## src/rtl/fft_pkg.sv

```systemverilog
// Shared types and sizing helpers for the FFT frame scheduler.
package fft_pkg;

  typedef enum logic [2:0] {
    ST_REST  = 3'd0,
    ST_WLOAD = 3'd1,
    ST_IDLE  = 3'd2,
    ST_FILL  = 3'd3,
    ST_ISSUE = 3'd4,
    ST_DRAIN = 3'd5
  } state_t;

  localparam int unsigned SAMPLE_W       = 16;
  localparam int unsigned NPOINT_DEFAULT = 3;

  function automatic int unsigned frame_len(input int unsigned npoint);
    return 32'd1 << npoint;
  endfunction

  function automatic int unsigned weight_num(input int unsigned npoint);
    return npoint * (frame_len(npoint) >> 1);
  endfunction

  localparam int unsigned FRAME_LEN  = frame_len(NPOINT_DEFAULT);
  localparam int unsigned WEIGHT_NUM = weight_num(NPOINT_DEFAULT);

endpackage

```

## src/rtl/fft_frame_unpacker.sv

```systemverilog
// Parallel-load frame buffer emitted one sample per ready/valid beat, with last on the final slot.
module fft_frame_unpacker
  import fft_pkg::*;
#(
  parameter int unsigned NPOINT = 3
) (
  input  logic                              clk,
  input  logic                              rst,
  input  logic                              load,
  input  logic [(SAMPLE_W << NPOINT)-1:0]   frame_real,
  input  logic [(SAMPLE_W << NPOINT)-1:0]   frame_imag,
  output logic                              valid,
  input  logic                              ready,
  output logic [SAMPLE_W-1:0]               data_real,
  output logic [SAMPLE_W-1:0]               data_imag,
  output logic                              last,
  output logic                              done
);

  logic [(SAMPLE_W << NPOINT)-1:0] held_real;
  logic [(SAMPLE_W << NPOINT)-1:0] held_imag;
  logic [NPOINT-1:0]               slot;
  logic [NPOINT-1:0]               nxt;

  assign nxt  = slot + 1'b1;
  assign done = valid & ready & last;

  // Load a whole frame, then step through slots on each accepted beat.
  always_ff @(posedge clk or posedge rst) begin
    if (rst) begin
      held_real <= '0;
      held_imag <= '0;
      slot      <= '0;
      valid     <= 1'b0;
      last      <= 1'b0;
      data_real <= '0;
      data_imag <= '0;
    end else if (load) begin
      held_real <= frame_real;
      held_imag <= frame_imag;
      slot      <= '0;
      valid     <= 1'b1;
      last      <= 1'b0;
      data_real <= frame_real[SAMPLE_W-1:0];
      data_imag <= frame_imag[SAMPLE_W-1:0];
    end else if (valid && ready) begin
      if (last) begin
        valid <= 1'b0;
        last  <= 1'b0;
      end else begin
        slot      <= nxt;
        data_real <= held_real[SAMPLE_W*nxt +: SAMPLE_W];
        data_imag <= held_imag[SAMPLE_W*nxt +: SAMPLE_W];
        last      <= (nxt == '1);
      end
    end
  end

endmodule

```

## src/rtl/fft_frame_scheduler.sv

```systemverilog
// Sequences the parallel FFT core: weight load, serial->frame packing, issue, and result drain.
module fft_frame_scheduler
  import fft_pkg::*;
#(
  parameter int unsigned NPOINT = 3
) (
  input  logic                              clk,
  input  logic                              rst,
  input  logic                              w_in_valid,
  output logic                              w_in_ready,
  input  logic [15:0]                       w_in_real,
  input  logic [15:0]                       w_in_imag,
  input  logic                              reload_weights,
  input  logic                              s_in_valid,
  output logic                              s_in_ready,
  input  logic [15:0]                       s_in_real,
  input  logic [15:0]                       s_in_imag,
  output logic                              s_out_valid,
  input  logic                              s_out_ready,
  output logic [15:0]                       s_out_real,
  output logic [15:0]                       s_out_imag,
  output logic                              s_out_last,
  output logic                              fft_weight_valid,
  output logic [15:0]                       fft_weight_real,
  output logic [15:0]                       fft_weight_imag,
  output logic                              fft_din_valid,
  input  logic                              fft_din_busy,
  output logic [(SAMPLE_W << NPOINT)-1:0]   fft_din_real,
  output logic [(SAMPLE_W << NPOINT)-1:0]   fft_din_imag,
  input  logic                              fft_dout_valid,
  output logic                              fft_dout_busy,
  input  logic [(SAMPLE_W << NPOINT)-1:0]   fft_dout_real,
  input  logic [(SAMPLE_W << NPOINT)-1:0]   fft_dout_imag,
  output logic                              weights_loaded
);

  localparam int unsigned       WCW    = 2 * NPOINT;
  localparam logic [WCW-1:0]    W_LAST = WCW'(weight_num(NPOINT) - 1);
  localparam logic [NPOINT-1:0] S_LAST = '1;

  state_t            state;
  logic [WCW-1:0]    wcnt;
  logic [NPOINT-1:0] scnt;
  logic              unpack_load;
  logic              drain_done;

  // Result capture happens the same edge the FSM leaves IDLE for DRAIN.
  assign unpack_load = (state == ST_IDLE) && fft_dout_valid;

  // Control FSM with registered handshakes, weight path and frame packer.
  always_ff @(posedge clk or posedge rst) begin
    if (rst) begin
      state            <= ST_REST;
      wcnt             <= '0;
      scnt             <= '0;
      w_in_ready       <= 1'b0;
      s_in_ready       <= 1'b0;
      fft_weight_valid <= 1'b0;
      fft_weight_real  <= '0;
      fft_weight_imag  <= '0;
      fft_din_valid    <= 1'b0;
      fft_din_real     <= '0;
      fft_din_imag     <= '0;
      fft_dout_busy    <= 1'b1;
      weights_loaded   <= 1'b0;
    end else begin
      fft_weight_valid <= 1'b0;
      case (state)
        ST_REST: begin
          wcnt       <= '0;
          w_in_ready <= 1'b1;
          state      <= ST_WLOAD;
        end
        ST_WLOAD: begin
          if (w_in_valid && w_in_ready) begin
            fft_weight_valid <= 1'b1;
            fft_weight_real  <= w_in_real;
            fft_weight_imag  <= w_in_imag;
            if (wcnt == W_LAST) begin
              wcnt           <= '0;
              weights_loaded <= 1'b1;
              w_in_ready     <= 1'b0;
              fft_dout_busy  <= 1'b0;
              state          <= ST_IDLE;
            end else begin
              wcnt <= wcnt + 1'b1;
            end
          end
        end
        ST_IDLE: begin
          if (fft_dout_valid) begin
            fft_dout_busy <= 1'b1;
            state         <= ST_DRAIN;
          end else if (reload_weights) begin
            weights_loaded <= 1'b0;
            w_in_ready     <= 1'b1;
            fft_dout_busy  <= 1'b1;
            state          <= ST_WLOAD;
          end else if (s_in_valid) begin
            s_in_ready    <= 1'b1;
            fft_dout_busy <= 1'b1;
            state         <= ST_FILL;
          end
        end
        ST_FILL: begin
          if (s_in_valid && s_in_ready) begin
            fft_din_real[SAMPLE_W*scnt +: SAMPLE_W] <= s_in_real;
            fft_din_imag[SAMPLE_W*scnt +: SAMPLE_W] <= s_in_imag;
            if (scnt == S_LAST) begin
              scnt          <= '0;
              s_in_ready    <= 1'b0;
              fft_din_valid <= 1'b1;
              state         <= ST_ISSUE;
            end else begin
              scnt <= scnt + 1'b1;
            end
          end
        end
        ST_ISSUE: begin
          if (!fft_din_busy) begin
            fft_din_valid <= 1'b0;
            fft_dout_busy <= 1'b0;
            state         <= ST_IDLE;
          end
        end
        ST_DRAIN: begin
          if (drain_done) begin
            fft_dout_busy <= 1'b0;
            state         <= ST_IDLE;
          end
        end
        default: begin
          w_in_ready     <= 1'b0;
          s_in_ready     <= 1'b0;
          fft_din_valid  <= 1'b0;
          fft_dout_busy  <= 1'b1;
          weights_loaded <= 1'b0;
          state          <= ST_REST;
        end
      endcase
    end
  end

  fft_frame_unpacker #(.NPOINT(NPOINT)) u_unpacker (
    .clk        (clk),
    .rst        (rst),
    .load       (unpack_load),
    .frame_real (fft_dout_real),
    .frame_imag (fft_dout_imag),
    .valid      (s_out_valid),
    .ready      (s_out_ready),
    .data_real  (s_out_real),
    .data_imag  (s_out_imag),
    .last       (s_out_last),
    .done       (drain_done)
  );

endmodule
```

## config.mk

```make
export PLATFORM = asap7
export DESIGN_NAME = fft_frame_scheduler
export DESIGN_NICKNAME = d
export VERILOG_FILES = /design/src/rtl/fft_pkg.sv /design/src/rtl/fft_frame_unpacker.sv /design/src/rtl/fft_frame_scheduler.sv
export SDC_FILE = /design/constraint.sdc
export NUM_CORES = 1
export LEC_CHECK = 0
export BUFFER_PORTS_ARGS = -buffer_cell BUFx2_ASAP7_75t_R
export CORE_MARGIN = 1.2
export CORE_UTILIZATION = 60
export CORNER = TC
export CTS_CLUSTER_DIAMETER = 30
export DETAILED_ROUTE_END_ITERATION = 7
export PLACE_DENSITY = 0.89
export SYNTH_ARGS = -nofsm -noshare
export SYNTH_HDL_FRONTEND = slang
export SYNTH_SLANG_ARGS = --single-unit
```

## constraint.sdc

```tcl
# times in ps, capacitances in fF
create_clock -name clk -period 5130 [get_ports clk]
set_input_delay 256.5 -clock clk [delete_from_list [all_inputs] [get_ports clk]]
set_output_delay 256.5 -clock clk [all_outputs]
set_load 1 [all_outputs]
```

# [Word level (Yosys, flattened, before mapping)]
# Index checks and enable logic that the tools add are counted.
[word_totals] ff_bits=599 input_bits=328 output_inout_bits=328 wordCells=137
[classes] add_sub_neg=4 eq_ne=20 shifts=5 n_mux=57 bitwise_logic=7 n_reduce_logical=24
[ops] op="bitwise mux 128 bit" count=2
[ops] op="indexed part select 128 x 8 -> 16 bit" count=2
[ops] op="indexed part select 16 x 34 -> 128 bit" count=2
[ops] op="variable shift 16 x 34 -> 128 bit (first input constant)" count=1
[ops] op="2-to-1 mux 16 bit" count=6
[ops] op="2-to-1 mux 3 bit" count=13
[ops] op="negator 7 -> 34 bit" count=1
[ops] op="2-to-1 mux 1 bit" count=27
[ops] op="!= test 2 bit (second input constant)" count=10
[ops] op="case mux 3 bit (6 select lines)" count=1
[ops] op="equality test 3 bit (second input constant)" count=4
[ops] op="2-to-1 mux 6 bit" count=2
[ops] op="case mux 6 bit (2 select lines)" count=1
[ops] op="AND reduction 6 bit" count=2
[ops] op="OR reduction 4 bit" count=3
[ops] op="AND reduction 2 bit" count=5
[ops] op="AND reduction 5 bit" count=2
[ops] op="case mux 1 bit (3 select lines)" count=3
[ops] op="AND reduction 7 bit" count=1
[ops] op="adder 3 x 1 -> 3 bit (second input constant)" count=2
[ops] op="adder 6 x 1 -> 6 bit (second input constant)" count=1
[ops] op="equality test 3 x 2 -> 1 bit (second input constant)" count=2
[ops] op="equality test 6 x 4 -> 1 bit (second input constant)" count=1
[ops] op="nonzero test 2 bit" count=3
[ops] op="other kinds (12)" count=20

# [Depth between registers and ports, before layout]
# Gate-level depths: netlist of run 1.
[logic_depth] depth_word=5 mapped_depth=9 mapped_depth_nobuf=5

# [Hierarchy]
# Synthesis of run 1 repeated with hierarchy kept, for this count alone.
[hier_totals] cells_unflattened=2738 area_unflattened_um2=412.133
[modules_own_cells] module="fft_frame_unpacker" instances=1 cells_each=1391 area_per_inst_um2=212.285 seq_area_each_um2=111.070
[modules_own_cells] module="fft_frame_scheduler" instances=1 cells_each=1347 area_per_inst_um2=199.848 seq_area_each_um2=115.998

# [Worst setup path before layout of run 1]
# No wires, ideal clock.
[synth_timing] kind="in2reg" from="input s_in_valid" to="register fft_din_imag[112]" setup_time_ps=8.5 arrival_time_ps=436.0 required_time_ps=5121.5 slack_ps=4685.4 path_stages=7 n_path_buf=2 cell_sequence="INVx1 OR5x1 NOR2x1 BUFx3 BUFx3 NOR2x1 AO21x1"
[synth_between] elab_chain_cells=2
[synth_lines] item="start, declared" line="fft_frame_scheduler.sv:14" rtl="input logic s_in_valid,"
[synth_lines] item="logical AND 1 bit" line="fft_frame_scheduler.sv:106" rtl="if (s_in_valid && s_in_ready) begin"
[synth_lines] item="AND reduction 2 bit (no line)"
[synth_lines] item="end signal, assigned by index" line="fft_frame_scheduler.sv:108" rtl="fft_din_imag[SAMPLE_W*scnt +: SAMPLE_W] <= s_in_imag;"
[synth_lines] item="end, declared" line="fft_frame_scheduler.sv:29" rtl="output logic [(SAMPLE_W << NPOINT)-1:0] fft_din_imag,"
# No other way between the ends.
# A chain may end at the register's enable or synchronous reset.

==> results.txt, run 1 <==
----------------------------------------------------
[Outcome]
  Outcome ... completed

[Worst setup path]
  Dominant delay contributor by cell family on the critical path ... buffers and inverters
  Kind of start point of the critical path ... input port
  Instance count on the critical path ... 7
  Crit path from ... rst
  Crit path max-delay cell type ... BUFx3_ASAP7_75t_R
  Setup crit end kind ... async pin
  Critical path fanouts, max ... 91
  Worst flop-to-flop path endpoint ... u_unpacker.held_imag[79]
  Buffers plus inverters on the worst setup path ... 7
  Worst path max stage delay ... 112 ps
  Startpoint of the most critical register-to-register path ... state[2]
  Required time at the worst-slack endpoint ... 5251 ps
  Startpoint-to-endpoint class of the critical path ... in2async
  Critical path capture point ... fft_weight_imag[8]
  Cell with the most instances on the worst path ... BUFx24_ASAP7_75t_R
  Worst EP arrival ... 778 ps
  Setup slack on the worst flop-to-flop path ... 4519 ps
  Cells on worst reg2reg path ... 7
  Crit path cell chain ... BUFx2, INVx4, BUFx10, BUFx24, BUFx24, BUFx6f, BUFx3

[Synth]
  Post-Syn Instances ... 2706
  Combinational family with the most area after synthesis ... compound AO/OA/AOI/OAI gates
  Basic-gate share of the synthesized area counting and, or, nand and nor cells ... 0.138
  Synthesized-area fraction occupied by ao, oa, aoi and oai cells ... 0.220
  Flop and latch count out of synthesis ... 599
  Yosys top cell by area ... DFFASRHQNx1_ASAP7_75t_R
  Area of the mapped netlist ... 412 um^2
  Sequential cell area fraction in the yosys report ... 0.551
  Fraction of synthesized cell area in xor and xnor cells ... 0.00234
  Library cells used by synthesis ... 35
  Proportion of netlist area held by the largest area contributor ... 0.551
  Warning count from the yosys run ... 1
  Mean post-synth cell area ... 0.152 um^2
  Main area contributors after synthesis ... DFFASRHQNx1_ASAP7_75t_R (55%), OA21x2_ASAP7_75t_R (10%), AO21x1_ASAP7_75t_R (6.3%), NAND2x1_ASAP7_75t_R (5.6%), NOR2x1_ASAP7_75t_R (5.6%)
  Synthesized-area fraction occupied by adder cells ... 0

[Power]
  Fraction of power spent switching nets ... 0.338
  Switching power ... 0.232 mW
  Power per unit of standard cell area ... 1400 nW/um^2
  Worst IR drop on VDD ... 0.613 mV
  Cell internal pwr ... 0.455 mW
  P_leak ... 327 nW
  Total design power ... 0.687 mW
  Part of the power in registers ... 0.414
  Clk network pwr share ... 0.142
  Relative contribution of combinational cells to total power ... 0.444

[Finish]
  FILL cells ... 3112
  Post-route design area ... 491 um^2
  Storage element area ... 227 um^2
  Share of final-layout standard cells stronger than drive strength 1 ... 0.343
  Most common cell after layout, fill and taps aside ... BUFx2_ASAP7_75t_R
  Antenna diode count ... 0
  Post-layout net count ... 4170
  Share of the core filled with cells in the final layout ... 0.725
  Most frequent cells in the layout ... BUFx2_ASAP7_75t_R (656), DFFASRHQNx1_ASAP7_75t_R (599), TIEHIx1_ASAP7_75t_R (599)
  Multi-input logic area ... 148 um^2
  Synth-to-layout area growth ... 19.1%

[Drt]
  Vias per Instance ... 7.17
  M4 Routed Length ... 1920 um
  Count of nets left with antenna violations after detail routing ... 0
  Initial detailed-routing violation count ... 1104
  Detailed-route DRC error count ... 0
  Pre-Repair DR Iteration Count ... 4
  Wire length per cell ... 2.52 um
  Routed WL ... 10300 um
  DRT M2 WL ... 3120 um
  Via count of the routed design ... 29500
  M3 WL ... 4670 um

[Floorplan]
  Ports placed on the boundary ... 656
  Overall die area ... 818 um^2
  Die boundary height ... 28.6 um
  Placeable core region ... 677 um^2
  Horizontal extent of the die ... 28.6 um
  Effective utilization at floorplan ... 0.608
  Placement row count ... 96

[Clocking]
  Number of setup buffers added after CTS ... 0
  Clock-pin slew reported for the worst setup and hold paths after clock tree synthesis ... 19 ps
  Clock tree from TritonCTS ... done
  Largest buffer count on any clock path ... 3
  Number of clock buffers inserted by TritonCTS ... 31
  Clock root buffer ... BUFx8_ASAP7_75t_R
  H-tree depth reported by CTS ... 1
  Clock insertion delay at the later pin of the skew report ... 107 ps
  Hold Buf Count CTS ... 0
  Post_cts resized ... 0
  Clk sink count ... 599

[STA]
  Setup repair after global routing missed its margin ... false
  Final critical-path required period ... 657 ps
  Highest achievable clock rate ... 1520 MHz
  Setup violations, final ... 0
  Summed negative setup slack over all endpoints ... 0 ps
  Worst rel slew slack ... 0.0602
  Number of max-slew violations in the final report ... 0
  Slew at the pin closest to its max-slew limit ... 301 ps
  Number of failing hold endpoints at the final stage ... 0
  Final worst clock skew ... 13.4 ps
  Fraction of the cycle the final worst path needs ... 0.128
  Worst hold slack ... 58.7 ps

[Place]
  Routability cong. ... 0.585
  Port Buffer Count ... 655
  Total half-perimeter wirelength after legalization and detailed placement ... 7550 um
  Post-detailed-placement cell area ... 476 um^2

[Global route]
  Vias in the first global route ... 26000
  Global-route usage over all layers ... 0.147
  Pin count of the biggest net entering global routing ... 175
  Global-route wire length before repair ... 15400 um
  Overflow after GRT ... 0

[Worst hold path]
  Worst Min Path Start ... fft_din_real[120]
  Min-Delay Path Class ... reg2reg

[Job]
  Number of maximum-capacitance violations ... 0

----------------------------------------------------
[power groups by stage]
stage	clock [mW]	combinational, mW	sequential [mW]
after CTS	0.0975	0.304	0.284
after global placement	0	0.298	0.287
after detailed placement	0	0.302	0.287
after global routing	0.101	0.319	0.288
after floorplan	0	0.238	0.286
final	0.0974	0.305	0.285
[state kept, by name, summed over array words and instances (netlist names)]
signal                count
fft_din_imag            128
fft_din_real            128
u_unpacker.held_imag    128
u_unpacker.held_real    128
fft_weight_imag          16
fft_weight_real          16
u_unpacker.data_imag     16
u_unpacker.data_real     16
wcnt                      6
scnt                      3
state                     3
u_unpacker.slot           3
fft_din_valid             1
fft_dout_busy             1
fft_weight_valid          1
s_in_ready                1
u_unpacker.last           1
u_unpacker.valid          1
w_in_ready                1
weights_loaded            1
[layout make-up]
cell class              instances  share of cell area
well taps                     241              0.0143
multi-input cells            1542               0.302
clock buffers                  42              0.0234
inverters                     385              0.0345
clock inverters                15             0.00377
repair buffers                684               0.106
flip-flops and latches        599               0.463
tie cells                     599              0.0534
[worst reg2reg max path: stages, from the launching register on]
cell,delay (ps)
DFFASRHQNx1_ASAP7_75t_R,97
NAND2x1_ASAP7_75t_R,57
OR3x1_ASAP7_75t_R,30
BUFx6f_ASAP7_75t_R,67
BUFx6f_ASAP7_75t_R,122
BUFx6f_ASAP7_75t_R,116
OR2x2_ASAP7_75t_R,80
OA21x2_ASAP7_75t_R,22
[cells by family (layout without fill, tap and decap cells)]
kind of cell           count (synthesis)  count (layout)
flip-flops                           599             599
XOR/XNOR                               6               6
other                                  1             599
buffers and inverters                564            1126
AND/OR/NAND/NOR                      643             643
AO/OA/AOI/OAI                        893             893
[metrics by stage]
step | worst slack, ps | cells
6_report | 4473 | 4107
5_1_grt | 4430 | 4107
4_1_cts | 4505 | 4104
3_5_place_dp | 4398 | 4047
3_3_place_gp | 4409 | 4047
2_1_floorplan | 2605 | 3304
[layer usage]
layer	vias up	share of wire	GRT usage
M5	8	0.059	0.0476
M6	2	0.00029	0
M4	459	0.19	0.0610
M7	-	0.00097	0.00122
M3	2920	0.45	0.275
M1	10300	-	-
M2	15700	0.30	0.348
[worst min path at each step]
stage                                    to  slack [ps]  cells past startpoint
after floorplan           fft_din_real[120]          55                      1
after global placement    fft_din_real[120]          60                      1
after detailed placement  fft_din_real[120]          60                      1
after CTS                 fft_din_real[120]          59                      1
after global routing      fft_din_real[120]          60                      1
final                     fft_din_real[120]          59                      1
[synthesized netlist by cell type (all sizes together)]
cell,instances
AO21,360
OA222,1
OA211,8
OAI22,1
NAND2,265
OA21,422
AND2,9
TIEHI,1
OR5,2
AOI21,3
AO22,32
AND3,13
AO221,31
BUF,179
DFFASRHQN,599
OR3,8
AOI22,31
NOR2,263
OR4,4
AND5,2
OR2,68
AND4,9
AO32,3
INV,385
OAI21,1
XNOR2,6
No activity file was read; power rests on OpenSTA's default activity.
==> inputs of run 2 (changes only) <==
Settings changed: CORE_UTILIZATION 60 to 51, PLACE_DENSITY 0.89 to 0.81.
Clock period 5130 ps to 600 ps, I/O delays scaled along.
==> results.txt, run 2 (same netlist as run 1, synthesis figures left out) <==
----------------------------------------------------
[Clocking]
  Clock root buffer ... BUFx8_ASAP7_75t_R
  Number of clock buffers inserted by TritonCTS ... 34 (+9.7%)
  H-tree depth reported by CTS ... 2 (+1)
  Clock insertion delay at the later pin of the skew report ... 96 ps (-10 ps)
  Clk sink count ... 599 (unchanged)
  Clock-pin slew reported for the worst setup and hold paths after clock tree synthesis ... 17 ps (-2 ps)
  Largest buffer count on any clock path ... 3 (unchanged)
  Clock tree from TritonCTS ... done
  Number of setup buffers added after CTS ... 0 (unchanged)

[Worst setup path]
  Kind of start point of the critical path ... flop
  Crit path max-delay cell type ... DFFASRHQNx1_ASAP7_75t_R
  Critical path fanouts, max ... 46 (-49%)
  Startpoint-to-endpoint class of the critical path ... reg2reg
  Crit path cell chain ... NAND2x1, OR3x1, BUFx6f, BUFx10, NAND2x1, OA21x2, BUFx2
  Worst path max stage delay ... 98 ps (-13 ps)
  Cells on worst reg2reg path ... 7 (unchanged)
  Setup crit end kind ... flop
  Critical path capture point ... u_unpacker.held_real[85]
  Required time at the worst-slack endpoint ... 672 ps (-4579 ps)
  Cell with the most instances on the worst path ... NAND2x1_ASAP7_75t_R
  Setup slack on the worst flop-to-flop path ... 141 ps (-4378 ps)
  Worst flop-to-flop path endpoint ... u_unpacker.held_real[85]
  Startpoint of the most critical register-to-register path ... state[0]
  Worst EP arrival ... 531 ps (-247 ps)
  Crit path from ... state[0]

[Drt]
  Pre-Repair DR Iteration Count ... 4 (unchanged)
  Vias per Instance ... 6.94 (-3.3%)
  Via count of the routed design ... 35700 (+21%)
  Routed WL ... 12600 um (+22%)
  Count of nets left with antenna violations after detail routing ... 0 (unchanged)
  Wire length per cell ... 2.46 um (-2.3%)
  Initial detailed-routing violation count ... 1052 (-4.7%)
  Detailed-route DRC error count ... 0 (unchanged)

[Floorplan]
  Overall die area ... 950 um^2 (+16%)
  Horizontal extent of the die ... 30.8 um (+7.8%)
  Die boundary height ... 30.8 um (+7.8%)
  Ports placed on the boundary ... 656 (unchanged)
  Placement row count ... 104 (+8.3%)
  Effective utilization at floorplan ... 0.518 (-0.0906)
  Placeable core region ... 796 um^2 (+18%)

[Global route]
  Global-route usage over all layers ... 0.150 (+0.00323)
  Pin count of the biggest net entering global routing ... 105 (-40%)
  Global-route wire length before repair ... 18200 um (+18%)
  Overflow after GRT ... 0 (unchanged)
  Vias in the first global route ... 31200 (+20%)

[Place]
  Port Buffer Count ... 655 (unchanged)
  DP Worst Slack ... 189 ps (-4210 ps)
  Total half-perimeter wirelength after legalization and detailed placement ... 7750 um (+2.7%)
  Routability cong. ... 0.584 (-0.12%)

[Finish]
  Most frequent cells in the layout ... BUFx2_ASAP7_75t_R (1649), DFFASRHQNx1_ASAP7_75t_R (599), TIEHIx1_ASAP7_75t_R (599)
  Antenna diode count ... 0 (unchanged)
  Most common cell after layout, fill and taps aside ... BUFx2_ASAP7_75t_R
  Share of final-layout standard cells stronger than drive strength 1 ... 0.479 (+0.136)
  Share of the core filled with cells in the final layout ... 0.712 (-0.0128)
  Post-layout net count ... 5181 (+24%)
  Synth-to-layout area growth ... 37.5%

[Power]
  Worst IR drop on VDD ... 4.99 mV (+710%)
  P_leak ... 404 nW (+24%)
  Power per unit of standard cell area ... 11300 nW/um^2 (+710%)
  Total design power ... 6.41 mW (+830%)

[Outcome]
  Outcome ... completed

[STA]
  Highest achievable clock rate ... 2180 MHz
  Setup repair after global routing missed its margin ... false
  Number of max-slew violations in the final report ... 0 (unchanged)
  Number of failing hold endpoints at the final stage ... 0 (unchanged)
  Least setup slack across all paths after layout ... 141 ps (-4332 ps)
  Final worst clock skew ... 12.3 ps (-1.08 ps)
  Setup violations, final ... 0 (unchanged)
  Worst rel slew slack ... 0.191 (+0.130)
  Summed negative setup slack over all endpoints ... 0 ps (unchanged)
  Fraction of the cycle the final worst path needs ... 0.765
  Final critical-path required period ... 459 ps
  Slew at the pin closest to its max-slew limit ... 259 ps (-41.7 ps)

[Worst hold path]
  Min-Delay Path Class ... in2reg

[Job]
  Number of maximum-capacitance violations ... 0 (unchanged)

----------------------------------------------------
## run 2: cell type report
cell class                      count  area (um^2)
Clock inverter                      7        0.991
Tie cell                          599         26.2
Sequential cell                   599          227
Fill cell                        3269          230
Clock buffer                       54         13.5
Timing Repair Buffer             1692          125
Multi-Input combinational cell   1542          148
Tap cell                          261         7.61
Inverter                          385         17.2
## run 2: per-stage QoR
step                hold WS [ps]  area, um^2  std cells
floorplan                   34.4         438       3304
global placement            54.2         480       4087
detailed placement          54.4         480       4087
CTS                        -36.4         555       4978
global route             -0.0194         567       5139
finish                      3.58         567       5139
## run 2: worst max-delay path, delay by kind of cell (launching register included)
kind                   cells  cell delay (ps)
buffers and inverters      3              106
AND/OR/NAND/NOR            3              168
AO/OA/AOI/OAI              1               26
flip-flops                 1               98
## run 2: metal layers
layer / GRT usage / share of wire / wire length (um)
M2: 0.333 / 0.29 / 3710
M3: 0.307 / 0.49 / 6190
M4: 0.0482 / 0.16 / 2030
M5: 0.0494 / 0.055 / 691
M6: 0 / 0.000079 / 1
M7: 0 / 0.00032 / 4
## run 2: power by group
part	switching (mW)	internal, mW	total, mW
Sequential	0.415	2.04	2.46
Clock	0.423	0.476	0.899
Combinational	1.34	1.72	3.06
## run 2: worst min-delay path by stage
stage / cells after the start / slack, ps / end / from
CTS: 2 / -36 / fft_din_real[42] / s_in_real[10]
finish: 4 / 4 / u_unpacker.held_imag[4] / fft_dout_imag[4]
detailed placement: 3 / 54 / u_unpacker.data_real[12] / fft_dout_real[12]
global route: 4 / -0.02 / fft_din_real[1] / s_in_real[1]
floorplan: 2 / 34 / u_unpacker.data_imag[0] / fft_dout_imag[0]
global placement: 3 / 54 / u_unpacker.data_real[6] / fft_dout_real[6]
## run 2: timing repair
| item | CTS | global route |
|---|---|---|
| setup endpoints to repair | 0 | 0 |
| resized for setup | 0 | 0 |
| hold buffers | 830 | 161 |
| hold endpoints to repair | 697 | 250 |
==> inputs of run 3 (changes only) <==
Clock period 600 ps to 413 ps, I/O delays scaled along.
==> results.txt, run 3 (same netlist as run 1, synthesis figures left out) <==
----------------------------------------------------
[Outcome]
  Outcome ... finished, violations left
  Violations in the final reports ... setup timing

[Finish]
  Share of final-layout standard cells stronger than drive strength 1 ... 0.533 (+0.0536)
  Antenna diode count ... 0 (unchanged)
  Most common cell after layout, fill and taps aside ... BUFx2_ASAP7_75t_R
  Post-route design area ... 607 um^2 (+7.1%)
  Post-layout net count ... 5748 (+11%)
  Most frequent cells in the layout ... BUFx2_ASAP7_75t_R (2200), DFFASRHQNx1_ASAP7_75t_R (599), TIEHIx1_ASAP7_75t_R (599)
  Filler-free cell count of the finished design ... 5699 (+11%)
  Synth-to-layout area growth ... 47.2%

[STA]
  Final worst clock skew ... 18.0 ps (+5.75 ps)
  Number of failing hold endpoints at the final stage ... 0 (unchanged)
  Final critical-path required period ... 414 ps (-45.0 ps)
  Setup violations, final ... 3 (+3)
  Highest achievable clock rate ... 2410 MHz (+11%)
  Least setup slack across all paths after layout ... -1.13 ps (-142 ps)
  Slew at the pin closest to its max-slew limit ... 244 ps (-15.1 ps)
  Summed negative setup slack over all endpoints ... -2.10 ps (-2.10 ps)
  Number of max-slew violations in the final report ... 0 (unchanged)
  Worst rel slew slack ... 0.238 (+0.0472)
  Fraction of the cycle the final worst path needs ... 1.00 (+0.237)

[Place]
  Cell Count Post-Placement ... 4106 (+0.46%)
  Post-detailed-placement cell area ... 482 um^2 (+0.43%)
  Total half-perimeter wirelength after legalization and detailed placement ... 7930 um (+2.3%)
  Routability cong. ... 0.592 (+1.4%)
  Port Buffer Count ... 655 (unchanged)

[Job]
  Number of maximum-capacitance violations ... 0 (unchanged)

[Worst setup path]
  Startpoint of the most critical register-to-register path ... state[0]
  Worst EP arrival ... 503 ps (-28 ps)
  Critical path fanouts, max ... 66 (+43%)
  Worst flop-to-flop path endpoint ... u_unpacker.held_real[103]
  Worst path max stage delay ... 71 ps (-27 ps)
  Cells on worst reg2reg path ... 8 (+1)
  Kind of start point of the critical path ... flop
  Setup crit end kind ... flop
  Crit path max-delay cell type ... DFFASRHQNx1_ASAP7_75t_R
  Startpoint-to-endpoint class of the critical path ... reg2reg
  Required time at the worst-slack endpoint ... 501 ps (-170 ps)
  Crit path cell chain ... BUFx3, NAND2x1, OR3x1, BUFx6f, BUFx6f, NAND2x1, OA21x2, BUFx2
  Setup slack on the worst flop-to-flop path ... -1 ps (-142 ps)

[Power]
  P_leak ... 444 nW (+9.9%)
  Worst IR drop on VDD ... 7.06 mV (+42%)
  Total design power ... 9.65 mW (+51%)
  Power per unit of standard cell area ... 15900 nW/um^2 (+41%)

[Drt]
  Count of nets left with antenna violations after detail routing ... 0 (unchanged)
  Initial detailed-routing violation count ... 1344 (+28%)
  Vias per Instance ... 7.22 (+4.0%)
  Via count of the routed design ... 41100 (+15%)
  Wire length per cell ... 2.73 um (+11%)
  Routed WL ... 15600 um (+23%)
  Pre-Repair DR Iteration Count ... 4 (unchanged)
  Detailed-route DRC error count ... 0 (unchanged)

[Floorplan]
  Overall die area ... 950 um^2 (unchanged)
  Ports placed on the boundary ... 656 (unchanged)
  Horizontal extent of the die ... 30.8 um (unchanged)
  Die boundary height ... 30.8 um (unchanged)
  Effective utilization at floorplan ... 0.518 (unchanged)
  Placeable core region ... 796 um^2 (unchanged)
  Placement row count ... 104 (unchanged)

[Global route]
  Vias in the first global route ... 31800 (+1.7%)
  Global-route usage over all layers ... 0.151 (+0.00126)
  Pin count of the biggest net entering global routing ... 101 (-3.8%)
  Overflow after GRT ... 0 (unchanged)
  Global-route wire length before repair ... 18400 um (+1.3%)

[Clocking]
  H-tree depth reported by CTS ... 1 (-1)
  Largest buffer count on any clock path ... 3 (unchanged)
  Number of setup buffers added after CTS ... 0 (unchanged)
  Clock-pin slew reported for the worst setup and hold paths after clock tree synthesis ... 31 ps (+14 ps)
  Clock tree from TritonCTS ... done
  Clk sink count ... 599 (unchanged)
  Clock insertion delay at the later pin of the skew report ... 112 ps (+16 ps)
  Hold Buf Count CTS ... 834 (+0.48%)
  Number of clock buffers inserted by TritonCTS ... 31 (-8.8%)
  Clock root buffer ... BUFx8_ASAP7_75t_R

[Worst hold path]
  Min-Delay Path Class ... in2reg
  Worst hold path stage count ... 6 (+2)
  Worst hold path endpoint ... u_unpacker.held_real[21]
  Worst Min Path Start ... fft_dout_real[21]

----------------------------------------------------
[run 3: per-stage QoR]
stage / hold WS (ps) / setup slack (ps) / utilization
2_1_floorplan: 25.0 / 4.32 / -
3_3_place_gp: 44.9 / 73.6 / 0.605
3_5_place_dp: 45.4 / 70.1 / 0.605
4_1_cts: -65.0 / 41.0 / 0.697
5_1_grt: -2.37 / -1.16 / 0.762
6_report: 0.385 / -1.13 / 0.762
[run 3: final cells by class]
class / count / area [um^2]
Sequential cell: 599 / 227
Fill cell: 2662 / 190
Timing Repair Buffer: 2262 / 168
Multi-Input combinational cell: 1542 / 148
Tie cell: 599 / 26.2
Inverter: 385 / 17.3
Clock buffer: 42 / 11.1
Tap cell: 261 / 7.61
Clock inverter: 9 / 1.09
[run 3: per-layer routing]
layer / GRT usage / wire (um)
M5: 0.0518 / 1250
M2: 0.328 / 3860
M7: 0 / 52
M3: 0.315 / 7820
M4: 0.0481 / 2580
M6: 0 / 22
[run 3: power by group]
group | internal [mW] | switching (mW)
Sequential | 2.96 | 0.648
Combinational | 2.68 | 2.18
Clock | 0.576 | 0.611
Total | 6.21 | 3.44
[run 3: worst max-delay path, delay by kind of cell, from the launching register on]
kind | cells | cell delay [ps]
AOI/OAI and AO/OA | 1 | 28
DFF | 1 | 71
buffers and inverters | 4 | 129
and+or+nand+nor | 3 | 117
[run 3: how the worst max path moves through the flow]
stage	start	end	slack (ps)	cells after the start
after CTS	state[0]	u_unpacker.data_real[13]	41	8
final	state[0]	u_unpacker.held_real[103]	-1	8
after floorplan	rst	fft_dout_busy	4	1
after global placement	state[0]	u_unpacker.data_real[13]	74	7
after detailed placement	state[0]	u_unpacker.data_real[11]	70	7
after global routing	state[0]	u_unpacker.held_imag[31]	-1	9
